The PDK used here is IHP SG13G2 with a modified .lib file: the timing, capacitance and power values were changed, while the .lef, .gds and wire RC files are unchanged. All results below are for the modified .lib, and differ from what the original PDK gives.

## config.mk

```make
export PLATFORM = ihp-sg13g2
export DESIGN_NAME = control_cmd_fill_panel
export DESIGN_NICKNAME = d
export VERILOG_FILES = /design/src/rtl/control_cmd_fill_panel.sv
export SDC_FILE = /design/constraint.sdc
export NUM_CORES = 1
export LEC_CHECK = 0
export BUFFER_PORTS_ARGS = -buffer_cell sg13g2_buf_2
export CORE_UTILIZATION = 47
export CTS_CLUSTER_SIZE = 8
export DETAILED_ROUTE_END_ITERATION = 8
export GPL_ROUTABILITY_DRIVEN = 0
export LIB_FILES = /design/modified/sg13g2_stdcell_typ_1p20V_25C.lib
export MAX_ROUTING_LAYER = Metal4
export PLACE_DENSITY = 0.73
export SLEW_MARGIN = 20
export SYNTH_ARGS = -nofsm -noshare
export SYNTH_HDL_FRONTEND = slang
export SYNTH_SLANG_ARGS = --single-unit
```

## constraint.sdc

```tcl
create_clock -name clk -period 0.9 [get_ports clk]
set_input_delay 0.135 -clock clk [delete_from_list [all_inputs] [get_ports clk]]
set_output_delay 0.135 -clock clk [all_outputs]
set_load 0.1 [all_outputs]
```

## src/rtl/control_cmd_fill_panel.sv

```systemverilog
// Fill-panel command handler: captures one pixel colour from the byte stream, writes it to every framebuffer address, then flags done.
// Optional start-of-fill strobe on ram_access_start is built when FILLPANEL_ACCESS_START_EN is defined; otherwise it is tied low.
package params;
    localparam int PIXEL_WIDTH     = 6;
    localparam int PIXEL_HEIGHT    = 3;
    localparam int BYTES_PER_PIXEL = 2;
endpackage

package types;
    localparam int ROW_W = (params::PIXEL_HEIGHT > 1) ? $clog2(params::PIXEL_HEIGHT) : 1;
    localparam int COL_W = (params::PIXEL_WIDTH > 1) ? $clog2(params::PIXEL_WIDTH) : 1;
    localparam int PIX_W = (params::BYTES_PER_PIXEL > 1) ? $clog2(params::BYTES_PER_PIXEL) : 1;
    typedef logic [ROW_W-1:0]             row_addr_t;
    typedef logic [COL_W-1:0]             col_addr_t;
    typedef logic [PIX_W-1:0]             pixel_addr_t;
    typedef logic [ROW_W+COL_W+PIX_W-1:0] fb_addr_t;
endpackage

module control_cmd_fill_panel #(
    parameter int _UNUSED = 0
) (
    input  logic              clk,
    input  logic              reset,
    input  logic              mem_clk,
    input  logic              enable,
    input  logic [7:0]        data_in,
    output types::row_addr_t   row,
    output types::col_addr_t   column,
    output types::pixel_addr_t pixel,
    output logic [7:0]        data_out,
    output logic              ram_write_enable,
    output logic              ram_access_start,
    output logic              ready_for_data,
    output logic              done
);
    localparam int B     = params::BYTES_PER_PIXEL;
    localparam int CW    = 8 * B;
    localparam int CNT_W = $clog2(B + 1);

    localparam types::row_addr_t   ROW_MAX = types::row_addr_t'(params::PIXEL_HEIGHT - 1);
    localparam types::col_addr_t   COL_MAX = types::col_addr_t'(params::PIXEL_WIDTH - 1);
    localparam types::pixel_addr_t PIX_MAX = types::pixel_addr_t'(B - 1);

    typedef enum logic [1:0] {S_CAPTURE, S_FILL, S_DONE} state_t;

    if (_UNUSED != 0) begin : g_unused_param
    end

    // mem_clk must be the same net as clk; nothing is clocked by it here.
    logic unused_mem_clk;
    assign unused_mem_clk = mem_clk;

    state_t             state;
    logic [CNT_W-1:0]   byte_cnt;
    logic [CW-1:0]      colour;
    logic [CW-1:0]      next_colour;
    logic               last_byte;
    logic               last_addr;
    types::row_addr_t   next_row;
    types::col_addr_t   next_column;
    types::pixel_addr_t next_pixel;
    logic               start_q;

    function automatic logic [7:0] byte_sel(input logic [CW-1:0] c, input types::pixel_addr_t p);
        return c[(B - 1 - int'(p)) * 8 +: 8];
    endfunction

    always_comb begin
        next_colour = (colour << 8) | CW'(data_in);
        last_byte   = (byte_cnt == CNT_W'(B - 1));
        last_addr   = (row == ROW_MAX) && (column == COL_MAX) && (pixel == PIX_MAX);
        next_pixel  = pixel;
        next_column = column;
        next_row    = row;
        if (pixel != PIX_MAX) begin
            next_pixel = types::pixel_addr_t'(pixel + 1'b1);
        end else begin
            next_pixel = '0;
            if (column != COL_MAX) begin
                next_column = types::col_addr_t'(column + 1'b1);
            end else begin
                next_column = '0;
                next_row    = types::row_addr_t'(row + 1'b1);
            end
        end
    end

    always_ff @(posedge clk or negedge reset) begin
        if (!reset) begin
            state            <= S_CAPTURE;
            byte_cnt         <= '0;
            colour           <= '0;
            row              <= '0;
            column           <= '0;
            pixel            <= '0;
            data_out         <= '0;
            ram_write_enable <= 1'b0;
            ready_for_data   <= 1'b1;
            done             <= 1'b0;
            start_q          <= 1'b0;
        end else begin
            case (state)
                S_CAPTURE: begin
                    if (enable) begin
                        colour <= next_colour;
                        if (last_byte) begin
                            // First write is presented right away, MSB at address 0.
                            state            <= S_FILL;
                            byte_cnt         <= '0;
                            row              <= '0;
                            column           <= '0;
                            pixel            <= '0;
                            data_out         <= next_colour[CW-1 -: 8];
                            ram_write_enable <= 1'b1;
                            ready_for_data   <= 1'b0;
                            start_q          <= 1'b1;
                        end else begin
                            byte_cnt <= byte_cnt + CNT_W'(1);
                        end
                    end
                end
                S_FILL: begin
                    start_q <= 1'b0;
                    if (last_addr) begin
                        state            <= S_DONE;
                        ram_write_enable <= 1'b0;
                        done             <= 1'b1;
                    end else begin
                        row      <= next_row;
                        column   <= next_column;
                        pixel    <= next_pixel;
                        data_out <= byte_sel(colour, next_pixel);
                    end
                end
                S_DONE: begin
                    if (!enable) begin
                        state          <= S_CAPTURE;
                        done           <= 1'b0;
                        ready_for_data <= 1'b1;
                        byte_cnt       <= '0;
                    end
                end
                default: state <= S_CAPTURE;
            endcase
        end
    end

`ifdef FILLPANEL_ACCESS_START_EN
    assign ram_access_start = start_q;
`else
    logic unused_start;
    assign unused_start     = start_q;
    assign ram_access_start = 1'b0;
`endif

endmodule

```

## ihp-sg13g2_excerpts/config.mk

```make
# From ihp-sg13g2/config.mk (excerpt)
# A value set with ?= is a default, which the design's own settings replace.
export DONT_USE_CELLS += \
sg13g2_lgcp_1 \
sg13g2_sighold \
sg13g2_slgcp_1 \
sg13g2_dfrbp_2
export CORE_MARGIN ?= 17.5
export PLACE_DENSITY ?= 0.65
export MIN_ROUTING_LAYER    ?= Metal2
export MAX_ROUTING_LAYER    ?= Metal5
```

## ihp-sg13g2_excerpts/tech.lef

```lef
# From ihp-sg13g2/lef/sg13g2_tech.lef (excerpt)
LAYER Metal2
  TYPE ROUTING ;
  DIRECTION VERTICAL ;
  PITCH 0.48 ;
  WIDTH 0.20 ;
END Metal2
LAYER Metal3
  TYPE ROUTING ;
  DIRECTION HORIZONTAL ;
  PITCH 0.42 ;
  WIDTH 0.20 ;
END Metal3
LAYER Metal4
  TYPE ROUTING ;
  DIRECTION VERTICAL ;
  PITCH 0.48 ;
  WIDTH 0.20 ;
END Metal4
LAYER Metal5
  TYPE ROUTING ;
  DIRECTION HORIZONTAL ;
  PITCH 0.42 ;
  WIDTH 0.20 ;
END Metal5
# From ihp-sg13g2/lef/sg13g2_stdcell.lef (excerpt)
SITE CoreSite
  CLASS CORE ;
  SIZE 0.48 BY 3.78 ;
END CoreSite
```

## ihp-sg13g2_excerpts/setRC.tcl

```tcl
# From ihp-sg13g2/setRC.tcl (excerpt)
# Resistance in kohm and capacitance in pF, per um of wire. Final timing uses extracted values instead.
set_layer_rc -layer Metal2 -resistance 2.53519E-03 -capacitance 1.69121E-04
set_layer_rc -layer Metal3 -resistance 1.54329E-03 -capacitance 1.82832E-04
set_layer_rc -layer Metal4 -resistance 6.31424E-04 -capacitance 1.66454E-04
set_layer_rc -layer Metal5 -resistance 6.84051E-04 -capacitance 8.57431E-05
set_wire_rc -signal -resistance 2.07259E-03 -capacitance 1.73072E-04
set_wire_rc -clock -resistance 2.48603E-03 -capacitance 1.44812E-04
```

## ihp-sg13g2_excerpts/modified/cells.lib

```liberty
/* modified .lib: these are not the original PDK's values */
/* Excerpt of the modified library that the flow read. Cells: for some kinds of gate, the type with
   the most total area after synthesis. It also covers part of the worst setup path after layout.
   Delay tables are given for some arcs of that path, cut to the rows and columns near its slews and
   loads. Of an arc's conditions, only those that set its delay on the path are kept. Further tables
   are examples, with their first few index points only. Other cells, attributes and tables are
   omitted. */
/* /design/modified/sg13g2_stdcell_typ_1p20V_25C.lib (modified) */
library (sg13g2_stdcell_typ_1p20V_25C) {
  delay_model : table_lookup;
  capacitive_load_unit (1,pf);
  leakage_power_unit : "1pW";
  time_unit : "1ns";
  voltage_unit : "1V";
  nom_voltage : 1.2;
  power_lut_template (POWER_7x7ds1) {
    variable_1 : input_transition_time;
    variable_2 : total_output_net_capacitance;
  }
  lu_table_template (TIMING_DELAY_7x7ds1) {
    variable_1 : input_net_transition;
    variable_2 : total_output_net_capacitance;
  }
  power_lut_template (passive_POWER_7x1ds1) {
    variable_1 : input_transition_time;
  }
  cell (sg13g2_a21o_1) {
    area : 12.7008;
    cell_leakage_power : 107.641;
    pin (X) {
      direction : "output";
      function : "((A1*A2)+B1)";
    }
    pin (A1) {
      direction : "input";
      capacitance : 0.00222842;
    }
    pin (A2) {
      direction : "input";
      capacitance : 0.00230202;
    }
    pin (B1) {
      direction : "input";
      capacitance : 0.00215794;
    }
  }
  cell (sg13g2_a21oi_2) {
    area : 14.5152;
    pin (Y) {
      direction : "output";
      function : "!((A1*A2)+B1)";
      timing () {
        related_pin : "A2";
        timing_sense : negative_unate;
        timing_type : combinational;
        cell_rise (TIMING_DELAY_7x7ds1) {
          index_1 ("0.0186, 0.0966");
          index_2 ("0.001, 0.0468");
          values ( \
            "0.0566049, 0.206153", \
            "0.0871889, 0.24293" \
          );
        }
      }
    }
    pin (A1) {
      direction : "input";
      capacitance : 0.00476669;
    }
    pin (A2) {
      direction : "input";
      capacitance : 0.00498583;
    }
    pin (B1) {
      direction : "input";
      capacitance : 0.00462489;
    }
  }
  cell (sg13g2_buf_8) {
    area : 23.5872;
    cell_leakage_power : 519.518;
    pin (X) {
      direction : "output";
      function : "A";
      timing () {
        related_pin : "A";
        timing_sense : positive_unate;
        timing_type : combinational;
        cell_rise (TIMING_DELAY_7x7ds1) {
          index_1 ("0.0186, 0.0966, 0.174");
          index_2 ("0.001, 0.1872, 0.312");
          values ( \
            "0.0810121, 0.186631, 0.250238", \
            "0.135834, 0.243158, 0.306549", \
            "0.1715, 0.281671, 0.344926" \
          );
        }
      }
    }
    pin (A) {
      direction : "input";
      capacitance : 0.00745223;
    }
  }
  cell (sg13g2_dfrbpq_1) {
    area : 48.9888;
    cell_leakage_power : 454.359;
    pin (Q) {
      direction : "output";
      function : "IQ";
    }
    pin (CLK) {
      direction : "input";
      capacitance : 0.00307434;
      internal_power () {
        rise_power (passive_POWER_7x1ds1) {
          index_1 ("0.0186, 0.0966");
          values ( \
            "0.0151341, 0.0146049" \
          );
        }
      }
    }
    pin (D) {
      direction : "input";
      capacitance : 0.00157578;
    }
    pin (RESET_B) {
      direction : "input";
      capacitance : 0.00564619;
    }
    ff (IQ,IQN) {
      clear : "RESET_B'";
      clocked_on : "CLK";
      next_state : "D";
    }
  }
  cell (sg13g2_dfrbpq_2) {
    area : 50.8032;
    pin (Q) {
      direction : "output";
      function : "IQ";
      timing () {
        related_pin : "CLK";
        timing_sense : non_unate;
        timing_type : rising_edge;
        cell_fall (TIMING_DELAY_7x7ds1) {
          index_1 ("0.0186, 0.0966");
          index_2 ("0.001, 0.0468");
          values ( \
            "0.131769, 0.181044", \
            "0.161455, 0.210672" \
          );
        }
      }
    }
    pin (CLK) {
      direction : "input";
      capacitance : 0.00308476;
    }
    pin (D) {
      direction : "input";
      capacitance : 0.00157984;
    }
    pin (RESET_B) {
      direction : "input";
      capacitance : 0.0056951;
    }
    ff (IQ,IQN) {
      clear : "RESET_B'";
      clocked_on : "CLK";
      next_state : "D";
    }
  }
  cell (sg13g2_inv_1) {
    area : 5.4432;
    cell_leakage_power : 42.8422;
    pin (Y) {
      direction : "output";
      function : "!(A)";
      timing () {
        related_pin : "A";
        timing_sense : negative_unate;
        timing_type : combinational;
        cell_rise (TIMING_DELAY_7x7ds1) {
          index_1 ("0.0186, 0.0966, 0.174");
          index_2 ("0.001, 0.0234");
          values ( \
            "0.0222099, 0.0916887", \
            "0.0430201, 0.137569", \
            "0.053416, 0.173912" \
          );
        }
      }
    }
    pin (A) {
      direction : "input";
      capacitance : 0.00223661;
    }
  }
  cell (sg13g2_mux2_1) {
    area : 18.144;
    cell_leakage_power : 273.436;
    pin (X) {
      direction : "output";
      function : "(!S*A0)+(S*A1)";
      timing () {
        related_pin : "S";
        timing_sense : negative_unate;
        timing_type : combinational;
        when : "(A0 * !A1)";
        cell_fall (TIMING_DELAY_7x7ds1) {
          index_1 ("0.0186, 0.0966");
          index_2 ("0.001, 0.0234");
          values ( \
            "0.1095, 0.1617", \
            "0.135874, 0.188018" \
          );
        }
      }
      internal_power () {
        related_pin : "S";
        rise_power (POWER_7x7ds1) {
          index_1 ("0.0186, 0.0966");
          index_2 ("0.001, 0.0234");
          values ( \
            "0.0116183, 0.0121054", \
            "0.0115014, 0.0119638" \
          );
        }
      }
    }
    pin (A0) {
      direction : "input";
      capacitance : 0.00230786;
    }
    pin (A1) {
      direction : "input";
      capacitance : 0.00239423;
    }
    pin (S) {
      direction : "input";
      capacitance : 0.00419176;
    }
  }
  cell (sg13g2_nand2b_1) {
    area : 9.072;
    cell_leakage_power : 114.47;
    pin (Y) {
      direction : "output";
      function : "!(!A_N*B)";
      timing () {
        related_pin : "A_N";
        timing_sense : positive_unate;
        timing_type : combinational;
        cell_fall (TIMING_DELAY_7x7ds1) {
          index_1 ("0.0186, 0.0966");
          index_2 ("0.001, 0.0234, 0.039");
          values ( \
            "0.0720478, 0.182489, 0.25618", \
            "0.109087, 0.22021, 0.294078" \
          );
        }
      }
    }
    pin (A_N) {
      direction : "input";
      capacitance : 0.00208523;
    }
    pin (B) {
      direction : "input";
      capacitance : 0.00281359;
    }
  }
  cell (sg13g2_nor4_1) {
    area : 10.8864;
    cell_leakage_power : 94.7737;
    pin (Y) {
      direction : "output";
      function : "!(A+B+C+D)";
      timing () {
        related_pin : "A";
        timing_sense : negative_unate;
        timing_type : combinational;
        cell_rise (TIMING_DELAY_7x7ds1) {
          index_1 ("0.0186, 0.0966");
          index_2 ("0.001, 0.0234, 0.039");
          values ( \
            "0.100807, 0.332864, 0.492394", \
            "0.12281, 0.355546, 0.515479" \
          );
        }
      }
    }
    pin (A) {
      direction : "input";
      capacitance : 0.00244913;
    }
    pin (B) {
      direction : "input";
      capacitance : 0.00246246;
    }
    pin (C) {
      direction : "input";
      capacitance : 0.00243731;
    }
    pin (D) {
      direction : "input";
      capacitance : 0.00232272;
    }
  }
  cell (sg13g2_o21ai_1) {
    area : 9.072;
    cell_leakage_power : 165.898;
    pin (Y) {
      direction : "output";
      function : "!((A1+A2)*B1)";
      timing () {
        related_pin : "A1";
        timing_sense : negative_unate;
        timing_type : combinational;
        cell_rise (TIMING_DELAY_7x7ds1) {
          index_1 ("0.0186, 0.0966");
          index_2 ("0.001, 0.0234");
          values ( \
            "0.0634994, 0.212446", \
            "0.0905809, 0.24323" \
          );
        }
      }
      internal_power () {
        related_pin : "B1";
        rise_power (POWER_7x7ds1) {
          index_1 ("0.0186, 0.0966, 0.174");
          index_2 ("0.001, 0.0234");
          values ( \
            "0.00224398, 0.00292447", \
            "0.00204077, 0.00261173", \
            "0.00223724, 0.00242005" \
          );
        }
      }
    }
    pin (A1) {
      direction : "input";
      capacitance : 0.00293325;
    }
    pin (A2) {
      direction : "input";
      capacitance : 0.00290632;
    }
    pin (B1) {
      direction : "input";
      capacitance : 0.00279238;
    }
  }
  cell (sg13g2_or4_1) {
    area : 14.5152;
    cell_leakage_power : 145.208;
    pin (X) {
      direction : "output";
      function : "(A+B+C+D)";
      timing () {
        related_pin : "D";
        timing_sense : positive_unate;
        timing_type : combinational;
        cell_fall (TIMING_DELAY_7x7ds1) {
          index_1 ("0.0186, 0.0966, 0.174");
          index_2 ("0.001, 0.0234");
          values ( \
            "0.118202, 0.191049", \
            "0.139924, 0.213068", \
            "0.16006, 0.233539" \
          );
        }
      }
    }
    pin (A) {
      direction : "input";
      capacitance : 0.00214792;
    }
    pin (B) {
      direction : "input";
      capacitance : 0.00207263;
    }
    pin (C) {
      direction : "input";
      capacitance : 0.00204544;
    }
    pin (D) {
      direction : "input";
      capacitance : 0.0019773;
    }
  }
  cell (sg13g2_tielo) {
    area : 7.2576;
    cell_leakage_power : 53.2202;
    pin (L_LO) {
      direction : "output";
      function : "0";
    }
  }
  cell (sg13g2_xnor2_1) {
    area : 14.5152;
    cell_leakage_power : 128.546;
    pin (Y) {
      direction : "output";
      function : "!(A^B)";
      timing () {
        related_pin : "A";
        timing_sense : non_unate;
        timing_type : combinational;
        cell_rise (TIMING_DELAY_7x7ds1) {
          index_1 ("0.0186, 0.0966, 0.174");
          index_2 ("0.001, 0.0234");
          values ( \
            "0.0478686, 0.164045", \
            "0.0721053, 0.192353", \
            "0.0871615, 0.216803" \
          );
        }
      }
    }
    pin (A) {
      direction : "input";
      capacitance : 0.00624019;
    }
    pin (B) {
      direction : "input";
      capacitance : 0.00564802;
    }
  }
}
```

The following results are with the modified .lib, not the original.
After elaboration in Yosys (flattened, before gate mapping)
Cells that the tools add are included.

word-level totals
  input port bits = 12
  register bits after elaboration = 37
  word-level logic and storage cells = 83
  output and inout bits = 18

cells by class
  shifts and indexed selects = 1
  reductions and logical operators = 15
  muxes and demuxes = 38
  equal/unequal tests = 13
  bitwise operators = 1
  add/subtract/negate cells = 5

operator list
  kind                 count
  $mux 8               3
  $mux 2               11
  $or 16x8->16         1
  $pmux 8 s2           1
  $reduce_and 4->1     4
  $shiftx 16x5->8      1
  $mux 3               5
  $ne 2x2->1 const B   7
  $mux 1               10
  $pmux 1 s2           4
  $pmux 2 s2           2
  $pmux 2 s3           1
  $pmux 3 s2           1
  $reduce_and 3->1     2
  $reduce_and 6->1     1
  $reduce_bool 2->1    3
  $reduce_and 5->1     1
  $add 2x1->2 const B  2
  $eq 2x1->1 const B   2
  $eq 2x2->1 const B   2
  $add 3x1->3 const B  1
  $eq 3x3->1 const B   1
  $ne 3x3->1 const B   1
  $logic_and 1x1->1    2
  other kinds (4)      4

Longest topological paths before layout
  depth in word-level cells = 6
  depth in mapped cells = 6
  mapped depth without buffers = 4

Worst setup path before layout
Ideal clock, no wire load.

  kind = register -> register
  start point = reg pixel
  end point = reg data_out[0]
  slack = -362 ps
  buffers on the path = 1
  data required time = 804 ps
  arrival time = 1165 ps
  setup time = 96 ps
  cell stages (with the launch flop) = 6
  clock period less this slack = 1262 ps
  cells stage by stage = dfrbpq_1 > nand2_2 > or4_1 > a21oi_2 > buf_8 > mux2_1

between the ends
  word-level cells in the longest chain between the ends = 6
  elaborated cells between the ends (all ways) = 9
  classes of those cells = 2 x add/sub; 1 x eq/ne; 1 x shift; 3 x mux; 2 x reduce/logical

ends and longest elaborated chain
  what                      line  RTL
  start: declaration        29    output types::pixel_addr_t pixel,
  start signal: assignment  131   pixel <= next_pixel;
  $add 1x1->1               76    next_pixel = types::pixel_addr_t'(pixel + 1'b1);
  $mux 1                    75    if (pixel != PIX_MAX) begin
  $sub 1x1->2               65    return c[(B - 1 - int'(p)) * 8 +: 8];
  $shiftx 16x5->8           65
  $mux 8                    124   if (last_addr) begin
  $pmux 8 s2                102   case (state)
  end signal: assignment    113   data_out <= next_colour[CW-1 -: 8];
  end signal: assignment    132   data_out <= byte_sel(colour, next_pixel);
  end: declaration          30    output logic [7:0] data_out,

Parallel ways exist; a longest one is shown, timed or not. The select of a mux whose other input is x is not followed.
A chain may end at the register's enable or synchronous reset.

Worst setup path in the final report
  start point = reg column[1]
  end point = reg data_out[5]

between the ends
  word-level cells in the longest chain between the ends = 5

ends and longest elaborated chain
  what                             line  RTL
  start: declaration               28    output types::col_addr_t column,
  start signal: assignment         130   column <= next_column;
  $eq 3x3->1                       71    last_addr = (row == ROW_MAX) && (column == COL_MAX) && (pixel == PIX_MAX);
  $logic_and 1x1->1 (2 in series)  71
  $ne 2x2->1 (no line)             n/a
  $reduce_and 4->1 (no line)       n/a

No other way between the ends.

Use of the excerpt's cells after synthesis
cells by type
  library cell      count  total area (um2)
  dfrbpq_1          37     1812.6
  mux2_1            33     598.8
  o21ai_1           11     99.8
  nand2b_1          6      54.4
  buf_8             2      47.2
  a21o_1            3      38.1
  inv_1             7      38.1
  or4_1             2      29.0
  nor4_1            2      21.8
  a21oi_2           1      14.5
  xnor2_1           1      14.5
  tielo             1      7.3
  other types (15)  26     290.3
  total             132    3066.3

Cell delays on the worst setup path of the routed design
Extracted parasitics: loads include the wires, and delays are computed at the effective capacitance, not at the whole load.

launch
  kind = register -> register
  clock arrival at the launching flip-flop = 0.3270 ns

arcs
  library cell  arc       transitions   input wire delay (ns)  slew at the input (ns)  load capacitance (pF)  cell delay (ns)
  dfrbpq_2      CLK -> Q  rise -> fall  0.0000                 0.0589                  0.0174                 0.1647
  nand2b_1      A_N -> Y  fall -> fall  0.0002                 0.0312                  0.0118                 0.1315
  or4_1         D -> X    fall -> fall  0.0002                 0.0926                  0.0107                 0.1704
  a21oi_2       A2 -> Y   fall -> rise  0.0001                 0.0548                  0.0205                 0.1356
  buf_8         A -> X    rise -> rise  0.0004                 0.1216                  0.0385                 0.1689
  mux2_1        S -> X    rise -> fall  0.0009                 0.0519                  0.0019                 0.1229

end of the path
  arrival time = 1.2227 ns
  data required time = 1.1443 ns
  slack = -0.0784 ns

The following results are with the modified .lib, not the original.
==> impl_metrics.json <==
{
  "drv_cap": 0,
  "num_rows": 20,
  "hp-class": "input port to asynchronous set/reset pin",
  "critPathArrivalTime_ns": 1.22,
  "worst_slew_pin_slew_ns": 0.289,
  "nets": 223,
  "first_global_vias": 1293,
  "wl_um": 5310,
  "dp_slack_ns": -0.0339,
  "synth_seq_area_share_pct": 59.1,
  "die_y_um": 116,
  "cts-htree-levels": 3,
  "initial_core_util_pct": 50.6,
  "cp-end-kind": "flip-flop",
  "clkSinkCount": 37,
  "fin_worst_skew_ns": 0.00821,
  "via_per_inst": 5.75,
  "synth_flop_cell": "dfrbpq_1",
  "hpwl_um": 3670,
  "route.metal4.wl_um": 113,
  "syn2layout_area_growth_pct": 40.6,
  "start_kind": "flip-flop",
  "grt.total_usage_pct": 7.70,
  "finalCritPeriodShare_pct": 109,
  "fin_ws_ns": -0.0784,
  "slew_viol_final": 0,
  "num_tap_cells": 0,
  "p_per_area_nw_per_um2": 2300,
  "r2r_setup_slack_ns": -0.08,
  "cts_root_buffer": "buf_4",
  "cts_max_path_buffers": 2,
  "yosys-top-cells-count": "37 x dfrbpq_1, 33 x mux2_1, 11 x o21ai_1",
  "wire_per_inst_um": 24.6,
  "timing.rr.end": "data_out[5]$_DFFE_PN0P_",
  "ir_drop_mv": 14.4,
  "synth_mux_area_share_pct": 21.5,
  "wl_metal2_um": 3000,
  "synth_compound_area_share_pct": 6.15,
  "status": "complete, but fails checks",
  "layout-drive-gt1-share_pct": 33.3,
  "failed_checks": "negative setup slack",
  "drtIter0Drc": 47,
  "firstDrtPassIters": 4,
  "cp-startpoint": "column[1]$_DFFE_PN0P_",
  "io_buffers": 27,
  "synthCells": 132,
  "finalSetupViolations": 21,
  "synth_xor_area_share_pct": 0.473,
  "fill_cells": 228,
  "clk_latency_ns": 0.34,
  "grt_max_degree": 9,
  "route.metal3.wl_um": 2200,
  "io_pins": 30,
  "synth.avg_cell_area_um2": 23.2,
  "drc": 0,
  "cts_tree": "done",
  "drv_fanout": 0,
  "highest_layer": "Metal4",
  "synth_comb_area_leader": "multiplexers",
  "grt_pass1_wl_um": 8190,
  "relSlewSlack_pct": 88.5,
  "numCtsBuffers": 9,
  "critPathMaxFanout": 7,
  "yosys.area_share.simple_pct": 8.64,
  "netlist_area_um2": 3070,
  "ant_nets": 0,
  "synth_nets": 144,
  "finalNonFillerCells": 216,
  "n_antenna_cell": 0,
  "synth_area_leader_cell": "dfrbpq_1",
  "finalSetupTns_ns": -0.958,
  "synth_top_area_share_pct": 59.1,
  "whs_ns": 0.0630,
  "leakage_nw": 143,
  "vias": 1241,
  "placed_cells": 181,
  "synth_area_leaders": "dfrbpq_1 59%, mux2_1 20%, o21ai_1 3.3%",
  "antenna_found_initial": 0,
  "min_period_ns": 0.978,
  "reg2reg_from": "column[1]$_DFFE_PN0P_",
  "overflow": 0,
  "clkTransAtPathRegs_ns": 0.06,
  "synth_most_common_cell": "dfrbpq_1",
  "required_ns": 1.14,
  "crit_type": "flip-flop to flip-flop",
  "coreArea_um2": 6060,
  "fmax_mhz": 1020,
  "die_w_um": 116,
  "reg2regPathDepth": 5,
  "endpoint": "data_out[5]$_DFFE_PN0P_",
  "synth_seq_cells": 37,
  "yosysUniqueCellTypes": 27,
  "die_area_um2": 13400,
  "ys_warn_count": 1,
  "hold_viol": 0,
  "grt_setup_unrepaired": "true"
}
-- metrics by stage --
step / total power, mW / instance area (um^2) / util [%]
after floorplan: 7.14 / 3090 / -
after global placement: 7.67 / 3460 / 57.1
after detailed placement: 7.76 / 3460 / 57.1
after CTS: 9.36 / 4040 / 66.7
after global routing: 10.2 / 4310 / 71.1
final: 9.91 / 4310 / 71.1
-- how the worst min path moves through the flow --
| stage | endpoint | slack, ns | cells after the start |
|---|---|---|---|
| floorplan | byte_cnt[0]$_DFFE_PN0P_ | 0.21 | 0 |
| global placement | byte_cnt[1]$_DFFE_PN0P_ | 0.22 | 1 |
| detailed placement | byte_cnt[1]$_DFFE_PN0P_ | 0.22 | 1 |
| CTS | colour[13]$_DFFE_PN0P_ | 0.06 | 1 |
| global route | colour[13]$_DFFE_PN0P_ | 0.04 | 1 |
| finish | colour[13]$_DFFE_PN0P_ | 0.06 | 1 |
-- per-layer routing --
| layer | global-route usage, % | vias to the layer above |
|---|---|---|
| Metal1 | - | 656 |
| Metal2 | 14.6 | 565 |
| Metal3 | 8.27 | 20 |
| Metal4 | 0 | 0 |
| Metal5 | - | - |
-- power by group --
group          internal, mW  switching (mW)
Sequential             4.39           0.297
Clock                 0.708           0.400
Combinational          2.37            1.75
Total                  7.47            2.45
-- timing repair --
item,CTS,global route
setup endpoints to repair,40,48
pin swaps,3,4
resized for setup,35,23
hold buffers,8,0
endpoints found under the hold margin,8,0
setup buffers,2,9
-- area by class of cell --
type / instances / area, um^2 / area share (%)
inverters: 7 / 39.9 / 0.926
flip-flops and latches: 37 / 1830 / 42.3
clock buffers: 16 / 203 / 4.71
tie cells: 1 / 7.26 / 0.168
multi-input cells: 81 / 1140 / 26.4
repair buffers: 74 / 1100 / 25.5
-- critical path: stages, from the launching register on --
cell and delay [ns]:
dfrbpq_2 0.16, nand2b_1 0.13, or4_1 0.17, a21oi_2 0.14, buf_8 0.17, mux2_1 0.12
-- cell usage in the layout (no fill, tap or decap), drive strengths merged --
cell type,netlist,final
nor2b,2,2
nand3b,1,1
nand2,5,5
tielo,1,1
nor2,2,2
or4,2,2
dlygate4sd3,0,8
nand3,1,1
xnor2,1,1
o21ai,11,11
nor4,3,3
nand2b,7,7
dfrbpq,37,37
inv,7,7
buf,6,82
or3,1,1
nor3,1,1
a21o,3,3
mux2,36,36
a21oi,5,5
-- cells by family after synthesis --
group                  Yosys count
other                            1
multiplexers                    36
XOR/XNOR                         1
buffers and inverters           13
flip-flops                      37
AND/OR/NAND/NOR                 25
AO/OA/AOI/OAI                   19
-- sequential cells by signal, summed over array words and instances (netlist names) --
signal            count
pixel                 1
row                   2
ram_write_enable      1
ready_for_data        1
done                  1
colour               16
state                 2
data_out              8
byte_cnt              2
column                3
Note: power is estimated with default switching activity, not from simulation.
